[src/rtl/snake_head_stepper.sv]
// Snake head stepper: holds the head position and direction, drives the
// operands of two external 10-bit adders, and commits their sums on each
// game tick if the new position lies inside the playfield walls.
module snake_head_stepper #(
   parameter int unsigned STEP    = 10,
   parameter int unsigned X_MIN   = 0,
   parameter int unsigned X_MAX   = 630,
   parameter int unsigned Y_MIN   = 0,
   parameter int unsigned Y_MAX   = 470,
   parameter int unsigned X_START = 320,
   parameter int unsigned Y_START = 240
) (
   input  logic       clk,
   input  logic       rst,
   input  logic       tick,
   input  logic       start,
   input  logic       btn_up,
   input  logic       btn_down,
   input  logic       btn_left,
   input  logic       btn_right,
   input  logic [9:0] sum_x,
   input  logic [9:0] sum_y,
   output logic [9:0] head_x,
   output logic [9:0] head_y,
   output logic [9:0] delta_x,
   output logic [9:0] delta_y,
   output logic [1:0] dir,
   output logic       moved,
   output logic       dead
);

   typedef enum logic [1:0] {IDLE, RUN, DEAD} stateT;

   localparam logic [1:0] DIR_RIGHT = 2'b00;
   localparam logic [1:0] DIR_LEFT  = 2'b01;
   localparam logic [1:0] DIR_UP    = 2'b10;
   localparam logic [1:0] DIR_DOWN  = 2'b11;

   localparam logic [9:0] STEP_POS = 10'(STEP);
   localparam logic [9:0] STEP_NEG = 10'(1024 - STEP);
   localparam logic [9:0] X_LO     = 10'(X_MIN);
   localparam logic [9:0] Y_LO     = 10'(Y_MIN);
   localparam logic [9:0] X_SPAN   = 10'(X_MAX - X_MIN);
   localparam logic [9:0] Y_SPAN   = 10'(Y_MAX - Y_MIN);
   localparam logic [9:0] X_HOME   = 10'(X_START);
   localparam logic [9:0] Y_HOME   = 10'(Y_START);

   stateT      state, nextState;
   logic [1:0] pendDir, nextPendDir, nextDir;
   logic [9:0] nextHeadX, nextHeadY;
   logic       nextMoved;
   logic [1:0] reqDir;
   logic       reqValid;
   logic [9:0] offX, offY;
   logic       inBounds;

   // Window check as one unsigned compare: (sum - MIN) mod 1024 <= (MAX - MIN)
   // holds exactly when MIN <= sum <= MAX, with no always-true compare at MIN=0.
   assign offX     = sum_x - X_LO;
   assign offY     = sum_y - Y_LO;
   assign inBounds = (offX <= X_SPAN) && (offY <= Y_SPAN);

   assign dead = (state == DEAD);

   // Adder B operands follow the requested direction; left/up are -STEP mod 1024.
   always_comb begin
      delta_x = '0;
      delta_y = '0;
      case (pendDir)
         DIR_RIGHT: delta_x = STEP_POS;
         DIR_LEFT:  delta_x = STEP_NEG;
         DIR_UP:    delta_y = STEP_NEG;
         DIR_DOWN:  delta_y = STEP_POS;
         default:   delta_x = STEP_POS;
      endcase
   end

   // Button priority encoder: up > down > left > right.
   always_comb begin
      reqValid = btn_up | btn_down | btn_left | btn_right;
      reqDir   = DIR_RIGHT;
      if (btn_up)         reqDir = DIR_UP;
      else if (btn_down)  reqDir = DIR_DOWN;
      else if (btn_left)  reqDir = DIR_LEFT;
   end

   // Next-state and datapath decisions for the IDLE/RUN/DEAD controller.
   always_comb begin
      // NOTE: every output of this block gets a default first, so no path
      // leaves a variable unassigned and no latch is inferred.
      nextState   = state;
      nextHeadX   = head_x;
      nextHeadY   = head_y;
      nextDir     = dir;
      nextPendDir = pendDir;
      nextMoved   = 1'b0;
      case (state)
         IDLE: begin
            if (start) nextState = RUN;
         end
         RUN: begin
            // Reversal is judged against the committed direction; the two
            // directions of an axis differ only in bit 0.
            if (reqValid && (reqDir != (dir ^ 2'b01))) nextPendDir = reqDir;
            if (tick) begin
               nextDir = pendDir;
               if (inBounds) begin
                  nextHeadX = sum_x;
                  nextHeadY = sum_y;
                  nextMoved = 1'b1;
               end else begin
                  nextState = DEAD;
               end
            end
         end
         DEAD: begin
            if (start) begin
               nextState   = IDLE;
               nextHeadX   = X_HOME;
               nextHeadY   = Y_HOME;
               nextDir     = DIR_RIGHT;
               nextPendDir = DIR_RIGHT;
            end
         end
         default: nextState = IDLE;
      endcase
   end

   // State and datapath registers with synchronous reset.
   always_ff @(posedge clk) begin
      // NOTE: sequential state uses non-blocking assignments so every register
      // samples the values from before this edge.
      if (rst) begin
         state   <= IDLE;
         head_x  <= X_HOME;
         head_y  <= Y_HOME;
         dir     <= DIR_RIGHT;
         pendDir <= DIR_RIGHT;
         moved   <= 1'b0;
      end else begin
         state   <= nextState;
         head_x  <= nextHeadX;
         head_y  <= nextHeadY;
         dir     <= nextDir;
         pendDir <= nextPendDir;
         moved   <= nextMoved;
      end
   end

endmodule

[config.mk]
export PLATFORM = asap7
export DESIGN_NAME = snake_head_stepper
export DESIGN_NICKNAME = d
export VERILOG_FILES = /design/src/rtl/snake_head_stepper.sv
export SDC_FILE = /design/constraint.sdc
export NUM_CORES = 1
export LEC_CHECK = 0
export ABC_AREA = 1
export BUFFER_PORTS_ARGS = -buffer_cell BUFx2_ASAP7_75t_R
export CORE_ASPECT_RATIO = 2
export CORE_MARGIN = 1
export CORE_UTILIZATION = 52
export CORNER = BC
export DETAILED_ROUTE_END_ITERATION = 10
export PLACE_DENSITY = 0.9
export RECOVER_POWER = 25
export SETUP_SLACK_MARGIN = 10.0
export SYNTH_ARGS = -nofsm -noshare
export SYNTH_HDL_FRONTEND = slang
export SYNTH_SLANG_ARGS = --single-unit
[constraint.sdc]
# times in ps, capacitances in fF
create_clock -name clk -period 220 [get_ports clk]
set_input_delay 33 -clock clk [delete_from_list [all_inputs] [get_ports clk]]
set_output_delay 33 -clock clk [all_outputs]
set_load 0.5 [all_outputs]
==> results of run 1 <==
cells by family after synthesis:
| logic type | count (synthesis) |
|---|---|
| compound gates | 44 |
| flops | 27 |
| other cells | 1 |
| simple gates | 84 |
| buf+inv | 70 |
| xor+xnor | 2 |
worst paths after layout:
kind / slack, ps / end / depth (start not counted) / from
worst min-delay path: 8 / moved / 2 / tick
worst max register to register: 16 / head_x[6] / 7 / state[1]
worst max-delay path: 16 / head_x[6] / 7 / state[1]
worst min register to register: 45 / head_y[9] / 2 / head_y[9]
layout make-up:
cell class / count / area (um2)
repair buffers: 75 / 5.61
fillers: 293 / 18.3
clock buffers: 4 / 0.292
tie cells: 2 / 0.0875
flip-flops and latches: 27 / 7.87
multi-input cells: 130 / 14.5
well taps: 74 / 2.16
inverters: 43 / 1.94
layer usage:
metal  part of all wire  GRT usage  vias to the layer above
M1                    -          -                      793
M2                 0.28      0.111                      910
M3                 0.54      0.165                      113
M4                0.094     0.0295                       39
M5                0.086     0.0442                        0
M6                    0          0                        0
M7                    0          0                        -
cells in the mapped netlist:
master | number | area [um2]
BUFx6f | 4 | 0.583
AOI21x1 | 27 | 3.15
AND3x4 | 1 | 0.204
OAI21x1 | 7 | 0.816
DFFHQNx1 | 27 | 7.87
XOR2x2 | 2 | 0.321
OR2x2 | 1 | 0.0875
NOR2x2 | 1 | 0.146
INVx1 | 40 | 1.75
NAND2x1 | 19 | 1.66
OR3x1 | 1 | 0.0875
NOR2x1 | 11 | 0.962
AND3x1 | 11 | 0.962
BUFx12f | 3 | 0.787
TIELOx1 | 1 | 0.0437
INVx3 | 1 | 0.0729
AND2x2 | 13 | 1.14
NOR3x1 | 1 | 0.160
NAND2x2 | 6 | 0.875
NAND3x1 | 19 | 3.05
AO21x1 | 10 | 0.875
INVx2 | 2 | 0.117
BUFx2 | 20 | 1.46
sequential cells by signal, summed over array words and instances (netlist names):
signal   count
pendDir      2
state        2
head_x      10
dir          2
head_y      10
moved        1
metrics by stage:
stage / worst slack, ps / hold WS (ps) / utilization / total power [uW]
3_3_place_gp: 24.1 / 44.2 / 0.634 / 448
4_1_cts: 19.0 / 6.40 / 0.640 / 526
6_report: 16.4 / 7.62 / 0.640 / 522
2_1_floorplan: 43.7 / 33.0 / - / 426
5_1_grt: 10.4 / 5.39 / 0.640 / 541
3_5_place_dp: 20.2 / 44.1 / 0.634 / 451
report_power, final:
| part | internal, uW | total [uW] | switching [uW] |
|---|---|---|---|
| sequential | 215 | 224 | 9.54 |
| clock | 24.5 | 79.9 | 55.4 |
| combinational | 88.4 | 217 | 129 |
worst register-to-register path: stages (launching register included):
cell and delay [ps]:
DFFHQNx1 62, AND3x4 33, OAI21x1 9, OAI21x1 12
NAND2x1 25, BUFx6f 25, AOI21x1 18, NAND2x2 10
==> impl_metrics.ini, run 1 <==
[cts]
clock-sinks = 27
clock_latency_ps = 38
postCtsSetupRepairBufs = 0
cts_max_level = 1
cts-root-buf = BUFx2
ctsResizeCount = 0
tritoncts = built
clk_pin_slew_ps = 32
clk_path_buf_depth = 2
numCtsBuffers = 3
holdBufCountCts = 0

[synth]
synth.cell_area_um2 = 27.2
netlist_instances = 228
synth_compound_area_frac = 0.178
synth_comb_area_leader = simple AND/OR/NAND/NOR gates
synthSimpleGateAreaFrac = 0.343
synth_fa_ha_area_frac = 0
synth_xor_area_frac = 0.0118
syn_area_per_cell_um2 = 0.119
yosys_warnings = 1
yosysSeqAreaShare = 0.290
synth_seq_cells = 27
synth_cell_type_count = 23

[route]
drc = 0
vias = 1855
drt_first_pass_iters = 2
via_per_inst = 5.23
ant_nets = 0
drt-initial-drc-count = 25
m2_length_um = 137
m3_length_um = 262
wl_m4_um = 46
routed_wl_um = 488
avgRoutedWirePerCell_um = 1.37

[timing]
max_slew.worst_pin.slew_ps = 78.0
finClkSkew_ps = 2.98
min_period_over_period = 0.926
max_freq_ghz = 4.91
maxSlewHeadroom = 0.756
fin_tns_setup_ps = 0
slew_viol_final = 0
min_period_ps = 204
setup_viol = 0
grt_setup_unrepaired = false
hold_viol_final = 0

[finish]
area_growth_pct = 19.4
final_common_cell = BUFx2
drive_gt1_frac = 0.377
instances_no_fill = 355
antenna_cells = 0
final_area_um2 = 32.5
layout_common_cells = BUFx2, INVx1, AOI21x1, DFFHQNx1
nets = 310

[worst_setup_path]
cp_common_cell = OAI21x1
cp.arrival_ps = 233
critical_path.max_fanout = 16
startpoint_type = flip-flop
crit_family = simple AND/OR/NAND/NOR gates
critPathBufInv = 1
cp_cell_sequence = AND3x4 -> OAI21x1 -> OAI21x1 -> NAND2x1 -> BUFx6f -> AOI21x1 -> NAND2x2
required_ps = 249
max_stage_delay_ps = 62
end_kind = flip-flop
slowest_stage = DFFHQNx1
crit_type = reg -> reg

[placed_design]
place_area_um2 = 32.2
port_buffers = 69
placed_cells = 351
dp_hpwl_um = 423
place.gp.congestion = 0.521

[worst_hold_path]
min_path_type = in -> reg

[floorplan]
die_area_um2 = 86.9
rows = 37
coreArea_um2 = 50.7
initial_core_util = 0.536
die_h_um = 12.2
die-width_um = 7.11
io_pins = 72

[pwr]
p_leak_uw = 0.0205
power_density_nw_per_um2 = 16100
ir_drop_uv = 6770

[global_routing]
grt_max_degree = 20
grt_pass1_wl_um = 817
first_global_vias = 1989
grt_use_total = 0.0727
overflow = 0

[outcome]
status = finished, final reports clean

[job]
maxCapViolCount = 0
Power figures use the tool's default switching activity.
==> inputs of run 2 (changes only) <==
--- a/config.mk
+++ b/config.mk
@@ -12,6 +12,7 @@
 export CORE_UTILIZATION = 52
 export CORNER = BC
 export DETAILED_ROUTE_END_ITERATION = 10
+export HOLD_SLACK_MARGIN = 10.0
 export PLACE_DENSITY = 0.9
 export RECOVER_POWER = 25
 export SETUP_SLACK_MARGIN = 10.0
==> impl_metrics.ini, run 2 (synthesis results as in run 1) <==
[floorplan]
coreArea_um2 = 50.7
die_area_um2 = 86.9
die_h_um = 12.2
rows = 37
die-width_um = 7.11
initial_core_util = 0.536
io_pins = 72

[outcome]
status = finished, final reports clean

[global_routing]
grt-busiest-layer = M3
grt_max_degree = 20
grt_use_total = 0.0727
grtUsagem4 = 0.0295
use_m2 = 0.112
grt_use_m3 = 0.166
grt_pass1_wl_um = 819
overflow = 0
first_global_vias = 1996

[timing]
fin_tns_setup_ps = 0
hold_viol_final = 0
min_period_over_period = 0.928
grt_setup_unrepaired = false
fin_ws_ps = 15.9
max_freq_ghz = 4.90
min_period_ps = 204
finClkSkew_ps = 3.09
slew_viol_final = 0
max_slew.worst_pin.slew_ps = 78.0
maxSlewHeadroom = 0.756
setup_viol = 0

[worst_setup_path]
reg2reg_slack_ps = 16
startpoint_type = flip-flop
reg2regPathDepth = 7
cp.arrival_ps = 233
required_ps = 249
crit_type = reg -> reg
critical_path.max_fanout = 16
end_kind = flip-flop
timing.rr.end = head_x[6]
r2r_start = state[1]

[cts]
tritoncts = built
cts_max_level = 1
clk_path_buf_depth = 2
clk_pin_slew_ps = 32
ctsResizeCount = 0
numCtsBuffers = 3
clock_latency_ps = 38
cts-root-buf = BUFx2
clock-sinks = 27

[finish]
layout_common_cells = BUFx2, INVx1, AOI21x1, DFFHQNx1
area_growth_pct = 19.7
final_common_cell = BUFx2
largestRegisters = head_x x10, head_y x10
final_util = 0.641
final_area_um2 = 32.5
instances_no_fill = 356
nets = 311
antenna_cells = 0
drive_gt1_frac = 0.379

[route]
drt_first_pass_iters = 2
vias = 1860
routed_wl_um = 491
ant_nets = 0
drt-initial-drc-count = 20
avgRoutedWirePerCell_um = 1.38
drc = 0
via_per_inst = 5.22

[placed_design]
dp_hpwl_um = 423
place.gp.congestion = 0.521
port_buffers = 69
placed_cells = 351
place_area_um2 = 32.2
dp_slack_ps = 20.2

[pwr]
ir_drop_uv = 6790
p_leak_uw = 0.0205
power_density_nw_per_um2 = 16100

[worst_hold_path]
hold_end = moved
hp-start = tick
holdPathStages = 3
min_path_type = in -> reg

[job]
maxCapViolCount = 0
run 2: metal layers:
| metal | wire length [um] | part of all wire | up-vias |
|---|---|---|---|
| M2 | 140 | 0.29 | 919 |
| M3 | 265 | 0.54 | 107 |
| M7 | 0 | 0 | - |
| M6 | 0 | 0 | 0 |
| M5 | 39 | 0.079 | 0 |
| M1 | - | - | 795 |
| M4 | 46 | 0.094 | 39 |
run 2: metrics by stage:
step | total power [uW] | hold WS (ps)
6_report | 522 | 20.5
5_1_grt | 541 | 17.9
4_1_cts | 526 | 18.8
3_5_place_dp | 451 | 44.1
3_3_place_gp | 448 | 44.2
2_1_floorplan | 426 | 33.0
run 2: worst max-delay path by stage:
| stage | startpoint | end | cells past startpoint |
|---|---|---|---|
| final | state[1] | head_x[6] | 7 |
| after global routing | state[1] | head_x[6] | 7 |
| after CTS | state[1] | head_x[6] | 7 |
| after detailed placement | state[1] | head_x[6] | 7 |
| after global placement | state[1] | head_x[6] | 7 |
| after floorplan | state[0] | head_x[6] | 8 |
run 2: layout make-up:
type                       instances  area, um2
fill                             295       18.2
tap                               74       2.16
clock buffer                       4      0.292
inverter                          43       1.94
sequential                        27       7.87
tie                                2     0.0875
multi-input combinational        130       14.5
timing repair buffer              76       5.69
run 2: critical path: stages (launching register included):
cell,delay [ps]
DFFHQNx1,62
AND3x4,33
OAI21x1,9
OAI21x1,12
NAND2x1,25
BUFx6f,25
AOI21x1,13
NAND2x2,10
run 2: what timing repair did:
action / 4_1_cts / 5_1_grt
setup buffers: 0 / 0
endpoints found under the hold margin: 1 / 0
hold buffers: 1 / 0
run 2: power breakdown:
part	leakage, uW	switching, uW	internal (uW)
Clock	0.000174	55.5	24.5
Sequential	0.00423	9.56	215
Combinational	0.0161	129	88.6
==> inputs of run 3 (changes only) <==
--- a/config.mk
+++ b/config.mk
@@ -8,10 +8,10 @@
 export ABC_AREA = 1
 export BUFFER_PORTS_ARGS = -buffer_cell BUFx2_ASAP7_75t_R
 export CORE_ASPECT_RATIO = 2
-export CORE_MARGIN = 1
 export CORE_UTILIZATION = 52
 export CORNER = BC
 export DETAILED_ROUTE_END_ITERATION = 10
+export GPL_TIMING_DRIVEN = 0
 export HOLD_SLACK_MARGIN = 10.0
 export PLACE_DENSITY = 0.9
 export RECOVER_POWER = 25
==> impl_metrics.ini, run 3 (synthesis results as in run 1) <==
[outcome]
status = finished, final reports clean

[timing]
min_period_ps = 200
setup_viol = 0
max_freq_ghz = 4.99
timing.hold.ws_ps = 21.0
min_period_over_period = 0.911
slew_viol_final = 0
hold_viol_final = 0
grt_setup_unrepaired = false
finClkSkew_ps = 3.20
maxSlewHeadroom = 0.848
fin_tns_setup_ps = 0
max_slew.worst_pin.slew_ps = 48.6

[worst_setup_path]
critPathBufInv = 3
crit_type = reg -> reg
timing.rr.end = head_y[6]
end_kind = flip-flop
required_ps = 250
critical_path.max_fanout = 10
max_stage_delay_ps = 43
reg2regPathDepth = 8
r2r_start = state[0]
cp_cell_sequence = INVx1 -> AND3x4 -> OAI21x1 -> OAI21x1 -> BUFx12f -> BUFx12f -> NAND3x1 -> NAND2x2
crit_family = buffers and inverters
cp.arrival_ps = 230
reg2reg_slack_ps = 20
startpoint_type = flip-flop
slowest_stage = DFFHQNx1

[finish]
multi_input_area_um2 = 14.5
fill_cells = 289
area_growth_pct = 28.8
largestRegisters = head_x x10, head_y x10
drive_gt1_frac = 0.424
regArea_um2 = 7.89
layout_common_cells = BUFx2, INVx1, AOI21x1
nets = 333
antenna_cells = 0
final_common_cell = BUFx2

[floorplan]
die-width_um = 7.11
rows = 37
io_pins = 72
die_h_um = 12.2
coreArea_um2 = 50.7
initial_core_util = 0.536
die_area_um2 = 86.9

[route]
via_per_inst = 5.08
top_layer_used = M5
vias = 1920
drc = 0
drt_first_pass_iters = 3
m2_length_um = 147
routed_wl_um = 504
avgRoutedWirePerCell_um = 1.33
wl_m4_um = 42
drt-initial-drc-count = 7
m3_length_um = 269
ant_nets = 0

[worst_hold_path]
holdPathStages = 3
hp-start = tick
min_path_type = in -> reg
hold_end = moved

[cts]
tritoncts = built
cts-root-buf = BUFx2
clock-sinks = 27
clock_latency_ps = 38
clk_path_buf_depth = 2
clk_pin_slew_ps = 33
cts_max_level = 1
numCtsBuffers = 3

[placed_design]
port_buffers = 68
dp_hpwl_um = 441
place.gp.congestion = 0.507

[job]
maxCapViolCount = 0

[pwr]
p_leak_uw = 0.0233
ir_drop_uv = 7080
power_density_nw_per_um2 = 16600

[global_routing]
overflow = 0
grt_max_degree = 16
first_global_vias = 2013
grt_use_total = 0.0744
grt_pass1_wl_um = 820
run 3: how the worst max path moves through the flow:
stage / startpoint / endpoint / slack [ps] / cells after the start
floorplan: state[0] / head_x[6] / 44 / 8
global placement: sum_x[6] / head_x[8] / 35 / 9
detailed placement: sum_y[3] / head_x[8] / 33 / 10
CTS: pendDir[1] / delta_x[6] / 16 / 4
global route: state[0] / head_y[7] / 12 / 8
finish: state[0] / head_y[6] / 20 / 8
run 3: report_power, final:
group          internal (uW)  switching (uW)  leakage (uW)
clock network           49.8            56.8      0.000359
registers                215            6.14       0.00427
logic                    115             138        0.0187
run 3: layout make-up:
class                      count  share of cell area
tap                           74              0.0616
buffer                        27              0.0808
sequential                    27               0.225
clock buffer                   4              0.0129
timing repair buffer          71               0.148
multi-input combinational    130               0.414
inverter                      43              0.0546
tie                            2             0.00250
run 3: what timing repair did:
item	CTS	global route
endpoints found under the hold margin	3	0
gates resized for setup	0	1
hold buffers	2	0
setup endpoints to repair	0	6
setup buffers	0	1
run 3: metrics by stage:
stage | setup slack [ps] | area (um2) | cells | util | total power (uW)
2_1_floorplan | 43.7 | 27.2 | 229 | - | 426
3_3_place_gp | 35.0 | 34.3 | 371 | 0.677 | 479
3_5_place_dp | 33.4 | 34.3 | 371 | 0.677 | 482
4_1_cts | 16.3 | 34.9 | 377 | 0.689 | 585
5_1_grt | 11.5 | 35.0 | 378 | 0.690 | 600
6_report | 19.7 | 35.0 | 378 | 0.690 | 581
run 3: tightest hold or removal path: cells and delay by family:
kind / cells / cell delay (ps)
buffers and inverters: 2 / 27
AND/OR/NAND/NOR: 1 / 13
run 3: routing by layer:
layer  vias to the layer above  track usage
M4                          38       0.0290
M3                          92        0.168
M2                         951        0.114
M6                           0            0
M5                           0       0.0466
M1                         839            -
M7                           -            0
